This design was run with a modified .lib file in place of the original IHP SG13G2 PDK's. Gate delays, capacitances and power were changed (see the excerpt below), so these are not the results of the original IHP SG13G2. The PDK's .lef, .gds and wire RC files are unchanged.

File: src/rtl/conv_accumulator.sv
`default_nettype none
// ============================================================================
//  Module      : conv_accumulator
//  Description : Sums KERNEL_SIZE*KERNEL_SIZE signed fixed-point products per
//                output pixel, adds a bias sampled with the first term of the
//                window, saturates to DATA_WIDTH, optionally applies ReLU, and
//                presents one result per window on a valid/ready output.
//  Revision    : 1.0 - initial release
// ============================================================================
module conv_accumulator #(
    parameter int DATA_WIDTH  = 16,
    parameter int FRAC_BIT    = 8,
    parameter int KERNEL_SIZE = 3,
    parameter int GUARD_BITS  = 4,
    parameter int RELU        = 0
) (
    input  logic                  clk,
    input  logic                  reset,
    input  logic                  in_valid,
    output logic                  in_ready,
    input  logic [DATA_WIDTH-1:0] product,
    input  logic [DATA_WIDTH-1:0] bias,
    output logic                  out_valid,
    input  logic                  out_ready,
    output logic [DATA_WIDTH-1:0] out,
    output logic                  out_sat
);

    // Window geometry and accumulator sizing.
    localparam int c_n         = KERNEL_SIZE * KERNEL_SIZE;
    localparam int c_cnt_w     = (c_n > 2) ? $clog2(c_n) : 1;
    localparam int c_acc_w     = DATA_WIDTH + GUARD_BITS;
    localparam int c_frac_bits = FRAC_BIT;  // Q format is shared by inputs and result, so no rescale

    localparam logic [c_cnt_w-1:0] c_cnt_last = c_cnt_w'(c_n - 1);

    // Clamp limits expressed at accumulator width.
    localparam logic signed [c_acc_w-1:0] c_sum_max =
        {{(GUARD_BITS + 1){1'b0}}, {(DATA_WIDTH - 1){1'b1}}};
    localparam logic signed [c_acc_w-1:0] c_sum_min =
        {{(GUARD_BITS + 1){1'b1}}, {(DATA_WIDTH - 1){1'b0}}};
    localparam logic [DATA_WIDTH-1:0] c_out_max = {1'b0, {(DATA_WIDTH - 1){1'b1}}};
    localparam logic [DATA_WIDTH-1:0] c_out_min = {1'b1, {(DATA_WIDTH - 1){1'b0}}};

    // State registers.
    logic signed [c_acc_w-1:0]    acc_q,       acc_d;
    logic        [c_cnt_w-1:0]    count_q,     count_d;
    logic        [DATA_WIDTH-1:0] bias_q,      bias_d;
    logic                         out_valid_q, out_valid_d;
    logic        [DATA_WIDTH-1:0] out_q,       out_d;
    logic                         out_sat_q,   out_sat_d;

    // Combinational datapath.
    logic                         w_accept;
    logic                         w_is_first;
    logic                         w_is_last;
    logic signed [c_acc_w-1:0]    w_prod_ext;
    logic signed [c_acc_w-1:0]    w_bias_ext;
    logic signed [c_acc_w-1:0]    w_sum;
    logic        [DATA_WIDTH-1:0] w_sat_val;
    logic                         w_sat_flag;
    logic        [DATA_WIDTH-1:0] w_result;

    // Only the closing term of a window needs a free output slot.
    assign w_is_first = (count_q == '0);
    assign w_is_last  = (count_q == c_cnt_last);
    assign in_ready   = ~w_is_last | ~out_valid_q | out_ready;
    assign w_accept   = in_valid & in_ready;

    assign w_prod_ext = {{GUARD_BITS{product[DATA_WIDTH-1]}}, product};
    assign w_bias_ext = {{GUARD_BITS{bias_q[DATA_WIDTH-1]}}, bias_q};
    assign w_sum      = acc_q + w_prod_ext + w_bias_ext;

    // Clamp the full-precision window sum into the output range.
    always_comb begin
        w_sat_val  = w_sum[DATA_WIDTH-1:0];
        w_sat_flag = 1'b0;
        if (w_sum > c_sum_max) begin
            w_sat_val  = c_out_max;
            w_sat_flag = 1'b1;
        end else if (w_sum < c_sum_min) begin
            w_sat_val  = c_out_min;
            w_sat_flag = 1'b1;
        end
    end

    // Optional rectification after saturation; the saturation flag is untouched.
    generate
        if (RELU != 0) begin : g_relu
            assign w_result = w_sat_val[DATA_WIDTH-1] ? '0 : w_sat_val;
        end else begin : g_no_relu
            assign w_result = w_sat_val;
        end
    endgenerate

    // Next-state: term accumulation, window closing and output slot handshake.
    always_comb begin
        acc_d       = acc_q;
        count_d     = count_q;
        bias_d      = bias_q;
        out_valid_d = out_valid_q;
        out_d       = out_q;
        out_sat_d   = out_sat_q;

        if (out_valid_q && out_ready) begin
            out_valid_d = 1'b0;
        end

        if (w_accept) begin
            if (w_is_first) begin
                acc_d   = w_prod_ext;
                bias_d  = bias;
                count_d = c_cnt_w'(1);
            end else if (w_is_last) begin
                // A result drained in this same cycle is replaced without a bubble.
                out_d       = w_result;
                out_sat_d   = w_sat_flag;
                out_valid_d = 1'b1;
                acc_d       = '0;
                count_d     = '0;
            end else begin
                acc_d   = acc_q + w_prod_ext;
                count_d = count_q + c_cnt_w'(1);
            end
        end
    end

    // State update with asynchronous reset discarding partial and held results.
    always_ff @(posedge clk or posedge reset) begin
        if (reset) begin
            acc_q       <= '0;
            count_q     <= '0;
            bias_q      <= '0;
            out_valid_q <= 1'b0;
            out_q       <= '0;
            out_sat_q   <= 1'b0;
        end else begin
            acc_q       <= acc_d;
            count_q     <= count_d;
            bias_q      <= bias_d;
            out_valid_q <= out_valid_d;
            out_q       <= out_d;
            out_sat_q   <= out_sat_d;
        end
    end

    assign out_valid = out_valid_q;
    assign out       = out_q;
    assign out_sat   = out_sat_q;

    // Parameter is descriptive only; keep it referenced.
    logic w_unused_frac;
    assign w_unused_frac = (c_frac_bits < 0);

endmodule
`default_nettype wire

File: config.mk
export PLATFORM = ihp-sg13g2
export DESIGN_NAME = conv_accumulator
export DESIGN_NICKNAME = d
export VERILOG_FILES = /design/src/rtl/conv_accumulator.sv
export SDC_FILE = /design/constraint.sdc
export NUM_CORES = 1
export LEC_CHECK = 0
export ABC_AREA = 1
export BUFFER_PORTS_ARGS = -buffer_cell sg13g2_buf_2
export CAP_MARGIN = 10
export CORE_MARGIN = 20
export CORE_UTILIZATION = 60
export CTS_BUF_LIST = sg13g2_buf_8 sg13g2_buf_16
export DETAILED_ROUTE_END_ITERATION = 7
export LIB_FILES = /design/modified/sg13g2_stdcell_typ_1p20V_25C.lib
export PLACE_DENSITY = 0.92
export SKIP_CTS_REPAIR_TIMING = 1
export SLEW_MARGIN = 20
export SYNTH_ARGS = -nofsm -noshare
export SYNTH_HDL_FRONTEND = slang
export SYNTH_SLANG_ARGS = --single-unit
File: constraint.sdc
create_clock -name clk -period 2.35 [get_ports clk]
set_input_delay 0.47 -clock clk [delete_from_list [all_inputs] [get_ports clk]]
set_output_delay 0.47 -clock clk [all_outputs]
set_load 0.05 [all_outputs]
File: ihp-sg13g2_excerpts/config.mk
# From ihp-sg13g2/config.mk (excerpt)
# The design's config.mk overrides what is set with ?=.
export DONT_USE_CELLS += \
sg13g2_lgcp_1 \
sg13g2_sighold \
sg13g2_slgcp_1 \
sg13g2_dfrbp_2
export MIN_ROUTING_LAYER    ?= Metal2
export MAX_ROUTING_LAYER    ?= Metal5
File: ihp-sg13g2_excerpts/tech.lef
# From ihp-sg13g2/lef/sg13g2_tech.lef (excerpt)
LAYER Metal2
  TYPE ROUTING ;
  DIRECTION VERTICAL ;
  PITCH 0.48 ;
  WIDTH 0.20 ;
END Metal2
LAYER Metal3
  TYPE ROUTING ;
  DIRECTION HORIZONTAL ;
  PITCH 0.42 ;
  WIDTH 0.20 ;
END Metal3
LAYER Metal4
  TYPE ROUTING ;
  DIRECTION VERTICAL ;
  PITCH 0.48 ;
  WIDTH 0.20 ;
END Metal4
LAYER Metal5
  TYPE ROUTING ;
  DIRECTION HORIZONTAL ;
  PITCH 0.42 ;
  WIDTH 0.20 ;
END Metal5
# From ihp-sg13g2/lef/sg13g2_stdcell.lef (excerpt)
SITE CoreSite
  CLASS CORE ;
  SIZE 0.48 BY 3.78 ;
END CoreSite
File: ihp-sg13g2_excerpts/setRC.tcl
# From ihp-sg13g2/setRC.tcl (excerpt)
# kohm/um and pF/um, for estimates until the routed wires are extracted.
set_layer_rc -layer Metal2 -resistance 2.53519E-03 -capacitance 1.69121E-04
set_layer_rc -layer Metal3 -resistance 1.54329E-03 -capacitance 1.82832E-04
set_layer_rc -layer Metal4 -resistance 6.31424E-04 -capacitance 1.66454E-04
set_layer_rc -layer Metal5 -resistance 6.84051E-04 -capacitance 8.57431E-05
set_wire_rc -signal -resistance 2.07259E-03 -capacitance 1.73072E-04
set_wire_rc -clock -resistance 2.48603E-03 -capacitance 1.44812E-04
File: ihp-sg13g2_excerpts/modified/cells.lib
/* Modified .lib (not the original IHP SG13G2 values) */
/* Excerpt of the modified library that the flow read. It holds, for a selection of cell families,
   the type with the most instances after synthesis. It also covers part of the worst setup path
   after layout. Some of that path's arcs have their delay table, with only the index points near
   the path's slews and loads. Where several tables fit an arc's edges, the slowest sets its delay;
   tables that set no delay on this path are left out. Further tables are examples, with their first
   few index points only. Everything else is left out. */
/* /design/modified/sg13g2_stdcell_typ_1p20V_25C.lib (modified) */
library (sg13g2_stdcell_typ_1p20V_25C) {
  delay_model : table_lookup;
  capacitive_load_unit (1,pf);
  leakage_power_unit : "1pW";
  time_unit : "1ns";
  voltage_unit : "1V";
  nom_voltage : 1.2;
  power_lut_template (POWER_7x7ds1) {
    variable_1 : input_transition_time;
    variable_2 : total_output_net_capacitance;
  }
  lu_table_template (TIMING_DELAY_7x7ds1) {
    variable_1 : input_net_transition;
    variable_2 : total_output_net_capacitance;
  }
  power_lut_template (passive_POWER_7x1ds1) {
    variable_1 : input_transition_time;
  }
  cell (sg13g2_a21o_1) {
    area : 12.7008;
    cell_leakage_power : 204.202;
    pin (X) {
      direction : "output";
      function : "((A1*A2)+B1)";
      max_capacitance : 0.3;
      timing () {
        related_pin : "A1";
        timing_sense : positive_unate;
        timing_type : combinational;
        cell_rise (TIMING_DELAY_7x7ds1) {
          index_1 ("0.0186, 0.0966, 0.174");
          index_2 ("0.001, 0.0234");
          values ( \
            "0.0621919, 0.116624", \
            "0.0898151, 0.144343", \
            "0.109392, 0.164785" \
          );
        }
      }
    }
    pin (A1) {
      direction : "input";
      capacitance : 0.00244582;
      rise_capacitance : 0.00243898;
      fall_capacitance : 0.00245267;
    }
    pin (A2) {
      direction : "input";
      capacitance : 0.00252661;
      rise_capacitance : 0.00256625;
      fall_capacitance : 0.00248695;
    }
    pin (B1) {
      direction : "input";
      capacitance : 0.00236847;
      rise_capacitance : 0.00242636;
      fall_capacitance : 0.00231058;
    }
  }
  cell (sg13g2_buf_1) {
    area : 7.2576;
    cell_leakage_power : 98.1821;
    pin (X) {
      direction : "output";
      function : "A";
      max_capacitance : 0.3;
      timing () {
        related_pin : "A";
        timing_sense : positive_unate;
        timing_type : combinational;
        cell_rise (TIMING_DELAY_7x7ds1) {
          index_1 ("0.0186, 0.0966");
          index_2 ("0.0234, 0.039, 0.0648, 0.108");
          values ( \
            "0.0749548, 0.103279, 0.150032, 0.22813", \
            "0.0969982, 0.125369, 0.172048, 0.250266" \
          );
        }
      }
    }
    pin (A) {
      direction : "input";
      capacitance : 0.00178808;
      rise_capacitance : 0.00181126;
      fall_capacitance : 0.0017649;
    }
  }
  cell (sg13g2_dfrbpq_1) {
    area : 48.9888;
    cell_leakage_power : 786.195;
    pin (Q) {
      direction : "output";
      function : "IQ";
      max_capacitance : 0.3;
      timing () {
        related_pin : "CLK";
        timing_sense : non_unate;
        timing_type : rising_edge;
        cell_rise (TIMING_DELAY_7x7ds1) {
          index_1 ("0.0186, 0.0966");
          index_2 ("0.001, 0.0234, 0.039");
          values ( \
            "0.128176, 0.181676, 0.217195", \
            "0.158984, 0.212956, 0.24857" \
          );
        }
      }
    }
    pin (CLK) {
      direction : "input";
      capacitance : 0.00285277;
      rise_capacitance : 0.00305843;
      fall_capacitance : 0.00261283;
      internal_power () {
        rise_power (passive_POWER_7x1ds1) {
          index_1 ("0.0186, 0.0966");
          values ( \
            "0.00916884, 0.00884821" \
          );
        }
      }
    }
    pin (D) {
      direction : "input";
      capacitance : 0.00146221;
      rise_capacitance : 0.00145182;
      fall_capacitance : 0.00147261;
    }
    pin (RESET_B) {
      direction : "input";
      capacitance : 0.00523926;
      rise_capacitance : 0.00524949;
      fall_capacitance : 0.00523073;
    }
    ff (IQ,IQN) {
      clear : "RESET_B'";
      clocked_on : "CLK";
      next_state : "D";
    }
  }
  cell (sg13g2_inv_1) {
    area : 5.4432;
    cell_leakage_power : 112.146;
    pin (Y) {
      direction : "output";
      function : "!(A)";
      max_capacitance : 0.3;
      internal_power () {
        related_pin : "A";
        rise_power (POWER_7x7ds1) {
          index_1 ("0.0186, 0.0966");
          index_2 ("0.001, 0.0234");
          values ( \
            "0.00101731, 0.0013082", \
            "0.00101701, 0.00114627" \
          );
        }
      }
    }
    pin (A) {
      direction : "input";
      capacitance : 0.00217926;
      rise_capacitance : 0.00221859;
      fall_capacitance : 0.00213994;
    }
  }
  cell (sg13g2_inv_2) {
    area : 7.2576;
    pin (Y) {
      direction : "output";
      function : "!(A)";
      max_capacitance : 0.6;
      timing () {
        related_pin : "A";
        timing_sense : negative_unate;
        timing_type : combinational;
        cell_fall (TIMING_DELAY_7x7ds1) {
          index_1 ("0.0186, 0.0966, 0.174");
          index_2 ("0.001, 0.0468");
          values ( \
            "0.0100356, 0.0415668", \
            "0.0198465, 0.0680044", \
            "0.0249181, 0.0876902" \
          );
        }
      }
    }
    pin (A) {
      direction : "input";
      capacitance : 0.00431291;
      rise_capacitance : 0.00439006;
      fall_capacitance : 0.00423575;
    }
  }
  cell (sg13g2_mux2_1) {
    area : 18.144;
    cell_leakage_power : 300.534;
    pin (X) {
      direction : "output";
      function : "(!S*A0)+(S*A1)";
      max_capacitance : 0.3;
      timing () {
        related_pin : "A0";
        timing_sense : positive_unate;
        timing_type : combinational;
        cell_rise (TIMING_DELAY_7x7ds1) {
          index_1 ("0.0186, 0.0966");
          index_2 ("0.001, 0.0234, 0.039");
          values ( \
            "0.0754296, 0.142855, 0.185236", \
            "0.109336, 0.177079, 0.219553" \
          );
        }
      }
    }
    pin (A0) {
      direction : "input";
      capacitance : 0.00278055;
      rise_capacitance : 0.00282301;
      fall_capacitance : 0.00273808;
    }
    pin (A1) {
      direction : "input";
      capacitance : 0.00288461;
      rise_capacitance : 0.0029269;
      fall_capacitance : 0.00284232;
    }
    pin (S) {
      direction : "input";
      capacitance : 0.00505031;
      rise_capacitance : 0.00509659;
      fall_capacitance : 0.00500403;
    }
  }
  cell (sg13g2_nand2_1) {
    area : 7.2576;
    cell_leakage_power : 111.306;
    pin (Y) {
      direction : "output";
      function : "!(A*B)";
      max_capacitance : 0.3;
      timing () {
        related_pin : "A";
        timing_sense : negative_unate;
        timing_type : combinational;
        cell_fall (TIMING_DELAY_7x7ds1) {
          index_1 ("0.0186, 0.0966");
          index_2 ("0.001, 0.0234");
          values ( \
            "0.0171851, 0.0707609", \
            "0.0301708, 0.0943914" \
          );
        }
      }
      internal_power () {
        related_pin : "B";
        rise_power (POWER_7x7ds1) {
          index_1 ("0.0186, 0.0966");
          index_2 ("0.001, 0.0234, 0.039");
          values ( \
            "0.00132352, 0.00142363, 0.00140688", \
            "0.00122002, 0.00133127, 0.00133479" \
          );
        }
      }
    }
    pin (A) {
      direction : "input";
      capacitance : 0.0024819;
      rise_capacitance : 0.00251777;
      fall_capacitance : 0.00244603;
    }
    pin (B) {
      direction : "input";
      capacitance : 0.00256118;
      rise_capacitance : 0.00266259;
      fall_capacitance : 0.00245977;
    }
  }
  cell (sg13g2_nand2_2) {
    area : 10.8864;
    pin (Y) {
      direction : "output";
      function : "!(A*B)";
      max_capacitance : 0.6;
      timing () {
        related_pin : "A";
        timing_sense : negative_unate;
        timing_type : combinational;
        cell_fall (TIMING_DELAY_7x7ds1) {
          index_1 ("0.0186, 0.0966");
          index_2 ("0.001, 0.0468");
          values ( \
            "0.0158226, 0.0732376", \
            "0.0277386, 0.0968345" \
          );
        }
      }
    }
    pin (A) {
      direction : "input";
      capacitance : 0.00480879;
      rise_capacitance : 0.00488843;
      fall_capacitance : 0.00472917;
    }
    pin (B) {
      direction : "input";
      capacitance : 0.00491329;
      rise_capacitance : 0.00511899;
      fall_capacitance : 0.0047076;
    }
  }
  cell (sg13g2_nand3_1) {
    area : 9.072;
    pin (Y) {
      direction : "output";
      function : "!(A*B*C)";
      max_capacitance : 0.3;
      timing () {
        related_pin : "A";
        timing_sense : negative_unate;
        timing_type : combinational;
        cell_fall (TIMING_DELAY_7x7ds1) {
          index_1 ("0.0186, 0.0966");
          index_2 ("0.001, 0.0234");
          values ( \
            "0.0250399, 0.102739", \
            "0.0395697, 0.123736" \
          );
        }
      }
    }
    pin (A) {
      direction : "input";
      capacitance : 0.0024766;
      rise_capacitance : 0.00250754;
      fall_capacitance : 0.00244567;
    }
    pin (B) {
      direction : "input";
      capacitance : 0.00258816;
      rise_capacitance : 0.00267882;
      fall_capacitance : 0.0024975;
    }
    pin (C) {
      direction : "input";
      capacitance : 0.00256209;
      rise_capacitance : 0.00266621;
      fall_capacitance : 0.00245796;
    }
  }
  cell (sg13g2_nor2_1) {
    area : 7.2576;
    cell_leakage_power : 70.485;
    pin (Y) {
      direction : "output";
      function : "!(A+B)";
      max_capacitance : 0.3;
      timing () {
        related_pin : "A";
        timing_sense : negative_unate;
        timing_type : combinational;
        cell_rise (TIMING_DELAY_7x7ds1) {
          index_1 ("0.0186, 0.0966");
          index_2 ("0.001, 0.0234, 0.039");
          values ( \
            "0.0440453, 0.181563, 0.275831", \
            "0.0688911, 0.214242, 0.308827" \
          );
        }
      }
    }
    pin (A) {
      direction : "input";
      capacitance : 0.00243254;
      rise_capacitance : 0.00240974;
      fall_capacitance : 0.00245534;
    }
    pin (B) {
      direction : "input";
      capacitance : 0.00233525;
      rise_capacitance : 0.00239422;
      fall_capacitance : 0.00227627;
    }
  }
  cell (sg13g2_o21ai_1) {
    area : 9.072;
    cell_leakage_power : 141.837;
    pin (Y) {
      direction : "output";
      function : "!((A1+A2)*B1)";
      max_capacitance : 0.3;
      timing () {
        related_pin : "A1";
        timing_sense : negative_unate;
        timing_type : combinational;
        cell_rise (TIMING_DELAY_7x7ds1) {
          index_1 ("0.0186, 0.0966, 0.174");
          index_2 ("0.001, 0.0234, 0.039");
          values ( \
            "0.0427786, 0.143121, 0.21183", \
            "0.0610229, 0.16386, 0.23275", \
            "0.0728858, 0.18161, 0.250751" \
          );
        }
      }
    }
    pin (A1) {
      direction : "input";
      capacitance : 0.00323669;
      rise_capacitance : 0.00332561;
      fall_capacitance : 0.00314776;
    }
    pin (A2) {
      direction : "input";
      capacitance : 0.00320698;
      rise_capacitance : 0.00338644;
      fall_capacitance : 0.00302751;
    }
    pin (B1) {
      direction : "input";
      capacitance : 0.00308124;
      rise_capacitance : 0.00316764;
      fall_capacitance : 0.00299485;
    }
  }
  cell (sg13g2_or2_1) {
    area : 9.072;
    cell_leakage_power : 114.895;
    pin (X) {
      direction : "output";
      function : "(A+B)";
      max_capacitance : 0.3;
      timing () {
        related_pin : "A";
        timing_sense : positive_unate;
        timing_type : combinational;
        cell_rise (TIMING_DELAY_7x7ds1) {
          index_1 ("0.0186, 0.0966");
          index_2 ("0.001, 0.0234, 0.039");
          values ( \
            "0.055803, 0.121118, 0.164116", \
            "0.0925951, 0.158428, 0.201479" \
          );
        }
      }
    }
    pin (A) {
      direction : "input";
      capacitance : 0.00222187;
      rise_capacitance : 0.00221337;
      fall_capacitance : 0.00223037;
    }
    pin (B) {
      direction : "input";
      capacitance : 0.00206741;
      rise_capacitance : 0.00211406;
      fall_capacitance : 0.00202074;
    }
  }
  cell (sg13g2_xnor2_1) {
    area : 14.5152;
    cell_leakage_power : 307.732;
    pin (Y) {
      direction : "output";
      function : "!(A^B)";
      max_capacitance : 0.3;
    }
    pin (A) {
      direction : "input";
      capacitance : 0.00455365;
      rise_capacitance : 0.00458053;
      fall_capacitance : 0.00452677;
    }
    pin (B) {
      direction : "input";
      capacitance : 0.00412153;
      rise_capacitance : 0.00413878;
      fall_capacitance : 0.00410428;
    }
  }
  cell (sg13g2_xor2_1) {
    area : 14.5152;
    pin (X) {
      direction : "output";
      function : "(A^B)";
      max_capacitance : 0.3;
      timing () {
        related_pin : "A";
        timing_sense : positive_unate;
        timing_type : combinational;
        when : "!B";
        cell_rise (TIMING_DELAY_7x7ds1) {
          index_1 ("0.0186, 0.0966, 0.174");
          index_2 ("0.001, 0.0234");
          values ( \
            "0.0675253, 0.193302", \
            "0.10218, 0.227319", \
            "0.125595, 0.250141" \
          );
        }
      }
    }
    pin (A) {
      direction : "input";
      capacitance : 0.00465367;
      rise_capacitance : 0.00470906;
      fall_capacitance : 0.00459827;
    }
    pin (B) {
      direction : "input";
      capacitance : 0.00415984;
      rise_capacitance : 0.00422558;
      fall_capacitance : 0.0040941;
    }
  }
}
# results with the modified .lib
# == After elaboration in Yosys (flattened, before gate mapping) ==
# Index checks and enable logic that the tools add are counted.
# totals
in_bits,36
output_inout_bits,19
word_cells,34
latch_bits,0
n_memories,0
mem_bits_rw,0
rom_bits,0
register_bits,58
# classes
shifts,0
bitwise,6
n_reduce_logical,4
div_mod_pow,0
addsub,3
mux,12
order_cmp,2
eq_ne,1
n_mul,0
# op_table
op,n
$add A20 B16 Y20,2
$mux W20,2
$mux W16,2
$gt A20 B16 Y1 const B,1
$lt A20 B16 Y1 const B,1
$mux W4,2
$mux W1,6
$add A4 B1 Y4 const B,1
$eq A4 B4 Y1 const B,1
$logic_not A4 Y1,1
$not A1 Y1,3
$reduce_and A3 Y1,1
$or A1 B1 Y1,2
$reduce_and A2 Y1,1
$and A1 B1 Y1,1
$logic_and A1 B1 Y1,1

# == Logic depth before layout (Yosys ltp) ==
# depth
ltp_word,6
ltp_mapped,42
mapped_depth_nobuf,41

# == Least setup slack after synthesis ==
# Ideal clock, no wire load.
# synth_path
path_kind,input port to flip-flop
start,input port product[1]
end,"register out_q[0], in the netlist out[0]"
n_path_buf,1
t_required_ns,2.259
path_stages,40
arrival_ns,1.509
setup_slack_ns,0.750
setup_ns,0.091
cell_sequence,inv_2 nand2_2 nand2_2 nand2_2 nand2_2 nand2_2 nand2_2 nand2_2 nand2_2 nand2_2 nand2b_2 nand3_1 nand2_2 nand2_2 nand2_2 nand3_1 nand2_2 nand3_1 [4 not listed] inv_4 nand3_1 nand2_2 nand3_1 inv_1 nand2_2 nand2_2 nand2_2 nand2_2 inv_1 nand2b_1 inv_1 nand2b_2 nand2_2 buf_8 nand2_2 nand2_2 inv_2
# synth_via
elab_chain_cells,5
word_cells_on_any_way,6
classes_between,2 x add/sub; 2 x order compare; 2 x mux
# synth_rtl
item,line,rtl
from (decl),21,"input logic [DATA_WIDTH-1:0] product,"
$add A20 B16 Y20 (*) (2 in series),72,assign w_sum = acc_q + w_prod_ext + w_bias_ext;
$lt A20 B16 Y1,81,end else if (w_sum < c_sum_min) begin
$mux W16,81,
$mux W16 (*),78,if (w_sum > c_sum_max) begin
to (signal assigned),142,out_q <= out_d;
to (decl),50,"logic [DATA_WIDTH-1:0] out_q, out_d;"
# Mark *: on every way between the ends. The rest lies on a longest branch, timed or not.
# A chain may end at the register's enable or synchronous reset.

# == Worst setup path in the final report ==
# layout_path
start,input port product[3]
end,"register out_q[4], in the netlist out[4]"
# Same word-level chain as after synthesis.

# == Use of the excerpt's cells after synthesis ==
# synth_cells_by_type
cell,n,total_area_um2
nand2_1,228,1654.7
inv_1,116,631.4
nand3_1,77,698.5
nand2_2,71,772.9
dfrbpq_1,58,2841.4
o21ai_1,31,281.2
xnor2_1,17,246.8
mux2_1,16,290.3
buf_1,14,101.6
inv_2,14,101.6
or2_1,9,81.6
xor2_1,3,43.5
a21o_1,1,12.7
nor2_1,1,7.3
other types (11),49,542.5
total,705,8308.1

# == Cell delays on the worst setup path of the routed design ==
# With extracted wires. A load is pins plus wire; the timer also models wire resistance, so a delay can differ from the table's value at that load.
# layout_path_start
path_kind,input port to flip-flop
input_arrival_ns,0.4700
# layout_path_arcs
cell,arc,edge_in_out,wire_delay_in_ns,input_transition_ns,fanout,load_pF,cell_delay_ns
buf_2,A->X,rise->rise,0.0001,0.0002,3,0.0135,0.0430
xor2_1,A->X,rise->rise,0.0001,0.0242,3,0.0145,0.1455
nand2_2,B->Y,rise->fall,0.0002,0.1337,3,0.0132,0.0548
nand2_2,A->Y,fall->rise,0.0001,0.0346,2,0.0084,0.0203
nand2_2,A->Y,rise->fall,0.0000,0.0200,1,0.0069,0.0234
nand2b_2,B->Y,fall->rise,0.0001,0.0185,3,0.0119,0.0204
nand3_1,A->Y,rise->fall,0.0001,0.0232,3,0.0123,0.0652
nand3_1,A->Y,fall->rise,0.0001,0.0696,3,0.0103,0.0414
nand3_1,A->Y,rise->fall,0.0001,0.0362,1,0.0044,0.0402
nand2_1,A->Y,fall->rise,0.0000,0.0360,3,0.0096,0.0306
nand3_1,A->Y,rise->fall,0.0001,0.0285,1,0.0044,0.0387
nand2_1,A->Y,fall->rise,0.0000,0.0364,3,0.0116,0.0342
[8 not listed],--,--,--,--,--,--,--
nand3_1,B->Y,rise->fall,0.0003,0.0348,3,0.0154,0.0835
nand2_2,A->Y,fall->rise,0.0001,0.0829,2,0.0070,0.0268
nand2_1,A->Y,rise->fall,0.0000,0.0206,1,0.0035,0.0235
nand2_1,A->Y,fall->rise,0.0000,0.0183,1,0.0058,0.0207
nand2_2,A->Y,rise->fall,0.0000,0.0193,2,0.0072,0.0237
nand2b_2,A_N->Y,fall->fall,0.0001,0.0187,1,0.0053,0.0536
nand2_2,B->Y,fall->rise,0.0000,0.0181,8,0.0321,0.0392
buf_1,A->X,rise->rise,0.0004,0.0430,4,0.0263,0.0870
buf_1,A->X,rise->rise,0.0004,0.0737,6,0.0431,0.1257
nand2_2,B->Y,rise->fall,0.0009,0.1174,1,0.0064,0.0426
nand2_2,A->Y,fall->rise,0.0001,0.0233,1,0.0068,0.0171
inv_2,A->Y,rise->fall,0.0001,0.0166,1,0.0038,0.0117
# layout_capture
arrival_ns,1.9244
t_required_ns,2.4162
setup_slack_ns,0.4918

# results with the modified .lib
==> qor.tcl <==
set qor(dieArea_sq_mm) 0.0249
set qor(cp_data_required_time_ps) 2420
set qor(layout-area-overhead-vs-synth_pct) 15.0
set qor(detailedPlacementHpwl_um) 12200
set qor(dr_total_vias) 4606
set qor(violations_in_the_final_reports) {fanout limit}
set qor(syn_nets) 741
set qor(numPortBuffers) 54
set qor(num_antenna_cells) 0
set qor(numClockSinks) 58
set qor(cpPeakStageDelay_ps) 150
set qor(route.final.wire_length_um) 15700
set qor(grt_setup_unrepaired) {no}
set qor(avgViaCountPerCell) 5.85
set qor(slowest_stage) {xor2_1}
set qor(reg2reg_from) {acc_q[3]}
set qor(endpoint_kind) {flop}
set qor(antenna_found_initial) 0
set qor(timing.slew.headroom_pct) 93.3
set qor(cts_buffers) 17
set qor(timing.critical_path.from) {product[3]}
set qor(critPathArrivalTime_ps) 1920
set qor(drv_fanout) 1
set qor(dr_drc_count) 0
set qor(drv_cap) 0
set qor(drive_gt1_share_pct) 20.7
set qor(htree_levels) 4
set qor(worstMarginPinSlew_ps) 169
set qor(number_of_cells_traversed_by_the_worst_hold_path) 2
set qor(hold_path.startpoint) {out[15]}
set qor(synth.yosys.seq_area_share_pct) 34.2
set qor(gr-usage-all-layers_pct) 8.93
set qor(postSynthRegisterBits) 58
set qor(postSynthAreaPerCell_sq_um) 11.8
set qor(most-common-layout-cells) {nand2_1, inv_1, nand3_1, nand2_2, dfrbpq_1}
set qor(finalCritPeriodShare_pct) 79.1
set qor(yosysWarnings) 1
set qor(finalNonFillerCells) 787
set qor(core-area_sq_mm) 0.0133
set qor(detailedRoute.firstIterationViolations) 374
set qor(multi_input_area_sq_mm) 0.00452
set qor(cts_buffer_depth) 2
set qor(floorplan.die.height_um) 158
set qor(die_x_um) 158
set qor(well_tap_count) 0
set qor(globalRoute.totalOverflow) 0
set qor(finalWorstPathRequiredPeriod_ps) 1860
set qor(start_kind) {primary input}
set qor(pin_count) 55
set qor(regToRegEndpoint) {out[4]}
set qor(avgRoutedWirePerCell_um) 20.0
set qor(first_pass_grt_wire_length_um) 25400
set qor(rows) 30
set qor(number_of_unique_standard_cell_types_used_by_synthesis) 25
set qor(sequential_cell_area_sq_mm) 0.00284
set qor(floorplan.initialDensity_pct) 62.6
set qor(worstSkewPairLatency_ps) 160
set qor(worstHoldPathType) {flop to flop}
set qor(post_synth_instance_area_sq_mm) 0.00831
set qor(antenna_violating_nets_post_route) 0
set qor(place_inst) 764
set qor(setup_viol) 0
set qor(slew_viol_final) 0
set qor(detail_route.first_pass.iterations) 4
set qor(run_status) {complete, but fails checks}
set qor(via_count_of_the_first_global_routing_pass) 4371
set qor(filler_cell_count) 629
set qor(timing_worst_setup_path_type) {primary input to flop}
set qor(maximum_achievable_frequency_mhz) 538
set qor(rr_worst_depth) 31
set qor(final_report_hold_violation_count) 0
set qor(place_congestion) 0.490
set qor(worstHoldEndpoint) {out[15]}
set qor(cts.reportedPaths.clkPinSlew_ps) 10
set qor(synthCells) 705
set qor(finClkSkew_ps) 3.58
set qor(critPathMaxFanout) 8
set qor(clock-root-buffer) {buf_8}
set qor(cts_tree) {done}
set qor(final.setup.tns_ps) 0
set qor(setup.reg_to_reg.worst_slack_ps) 670
set qor(grt_max_degree) 17
set qor(design.final.nets) 819
set qor(layout_commonest_cell) {nand2_1}
-- logic make-up after synthesis --
family,Yosys count,synth area share (%)
AOI/OAI and AO/OA,34,3.78
xor gates and xnor gates,20,3.49
buffers and inverters,151,11.4
DFF,58,34.2
muxes,16,3.49
and+or+nand+nor,426,43.6
-- registers in the layout, indices dropped and copies added, names as in the netlist --
name       cells
acc_q         20
bias_q        16
count_q        4
out           16
out_sat        1
out_valid      1
-- cell type report --
type | instances | share of cell area, %
Clock inverter | 6 | 0.342
Multi-Input combinational cell | 496 | 47.3
Sequential cell | 58 | 29.7
Clock buffer | 17 | 7.84
Inverter | 131 | 7.78
Timing Repair Buffer | 79 | 7.02
-- worst max-delay path by stage --
stage / endpoint / slack, ps / cells past startpoint
CTS: out[4] / 510 / 41
global route: out[7] / 340 / 38
global placement: out[5] / 460 / 38
finish: out[4] / 490 / 32
detailed placement: out[6] / 360 / 41
floorplan: out[0] / 750 / 40
-- worst max-delay path, delay by kind of cell --
family	cells	cell delay (ps)
simple gates	26	990
xor+xnor	1	150
buf+inv	5	310
-- cell usage after synthesis (all sizes together) --
cell / number / area (sq um)
xor2: 3 / 43.5
nand2: 299 / 2430
dfrbpq: 58 / 2840
a21o: 1 / 12.7
nand2b: 30 / 288
buf: 20 / 205
nand3: 77 / 699
mux2: 16 / 290
a22oi: 1 / 10.8
a21oi: 1 / 9.07
xnor2: 17 / 247
inv: 131 / 744
or2: 12 / 114
nand3b: 6 / 76.2
o21ai: 31 / 281
nor2: 1 / 7.26
nand4: 1 / 10.9
-- per-layer routing --
layer	global-route usage (%)	wire length [um]	vias up
Metal3	13.1	6350	216
Metal1	-	-	2333
Metal4	0.616	1150	8
Metal2	23.3	8220	2049
Metal5	0	33	-
-- per-stage QoR --
step / setup slack (ps) / util (%) / hold WS [ps] / cell area (sq um)
3_3_place_gp: 462 / 66.1 / 213 / 8770
4_1_cts: 511 / 72.0 / 219 / 9560
3_5_place_dp: 358 / 66.1 / 215 / 8770
5_1_grt: 344 / 72.0 / 232 / 9560
2_1_floorplan: 750 / - / 214 / 8310
6_report: 492 / 72.0 / 216 / 9560
Power is left out: the tool's default activity adds up to more than one toggle a clock period on the data nets, which glitch-free logic cannot reach.
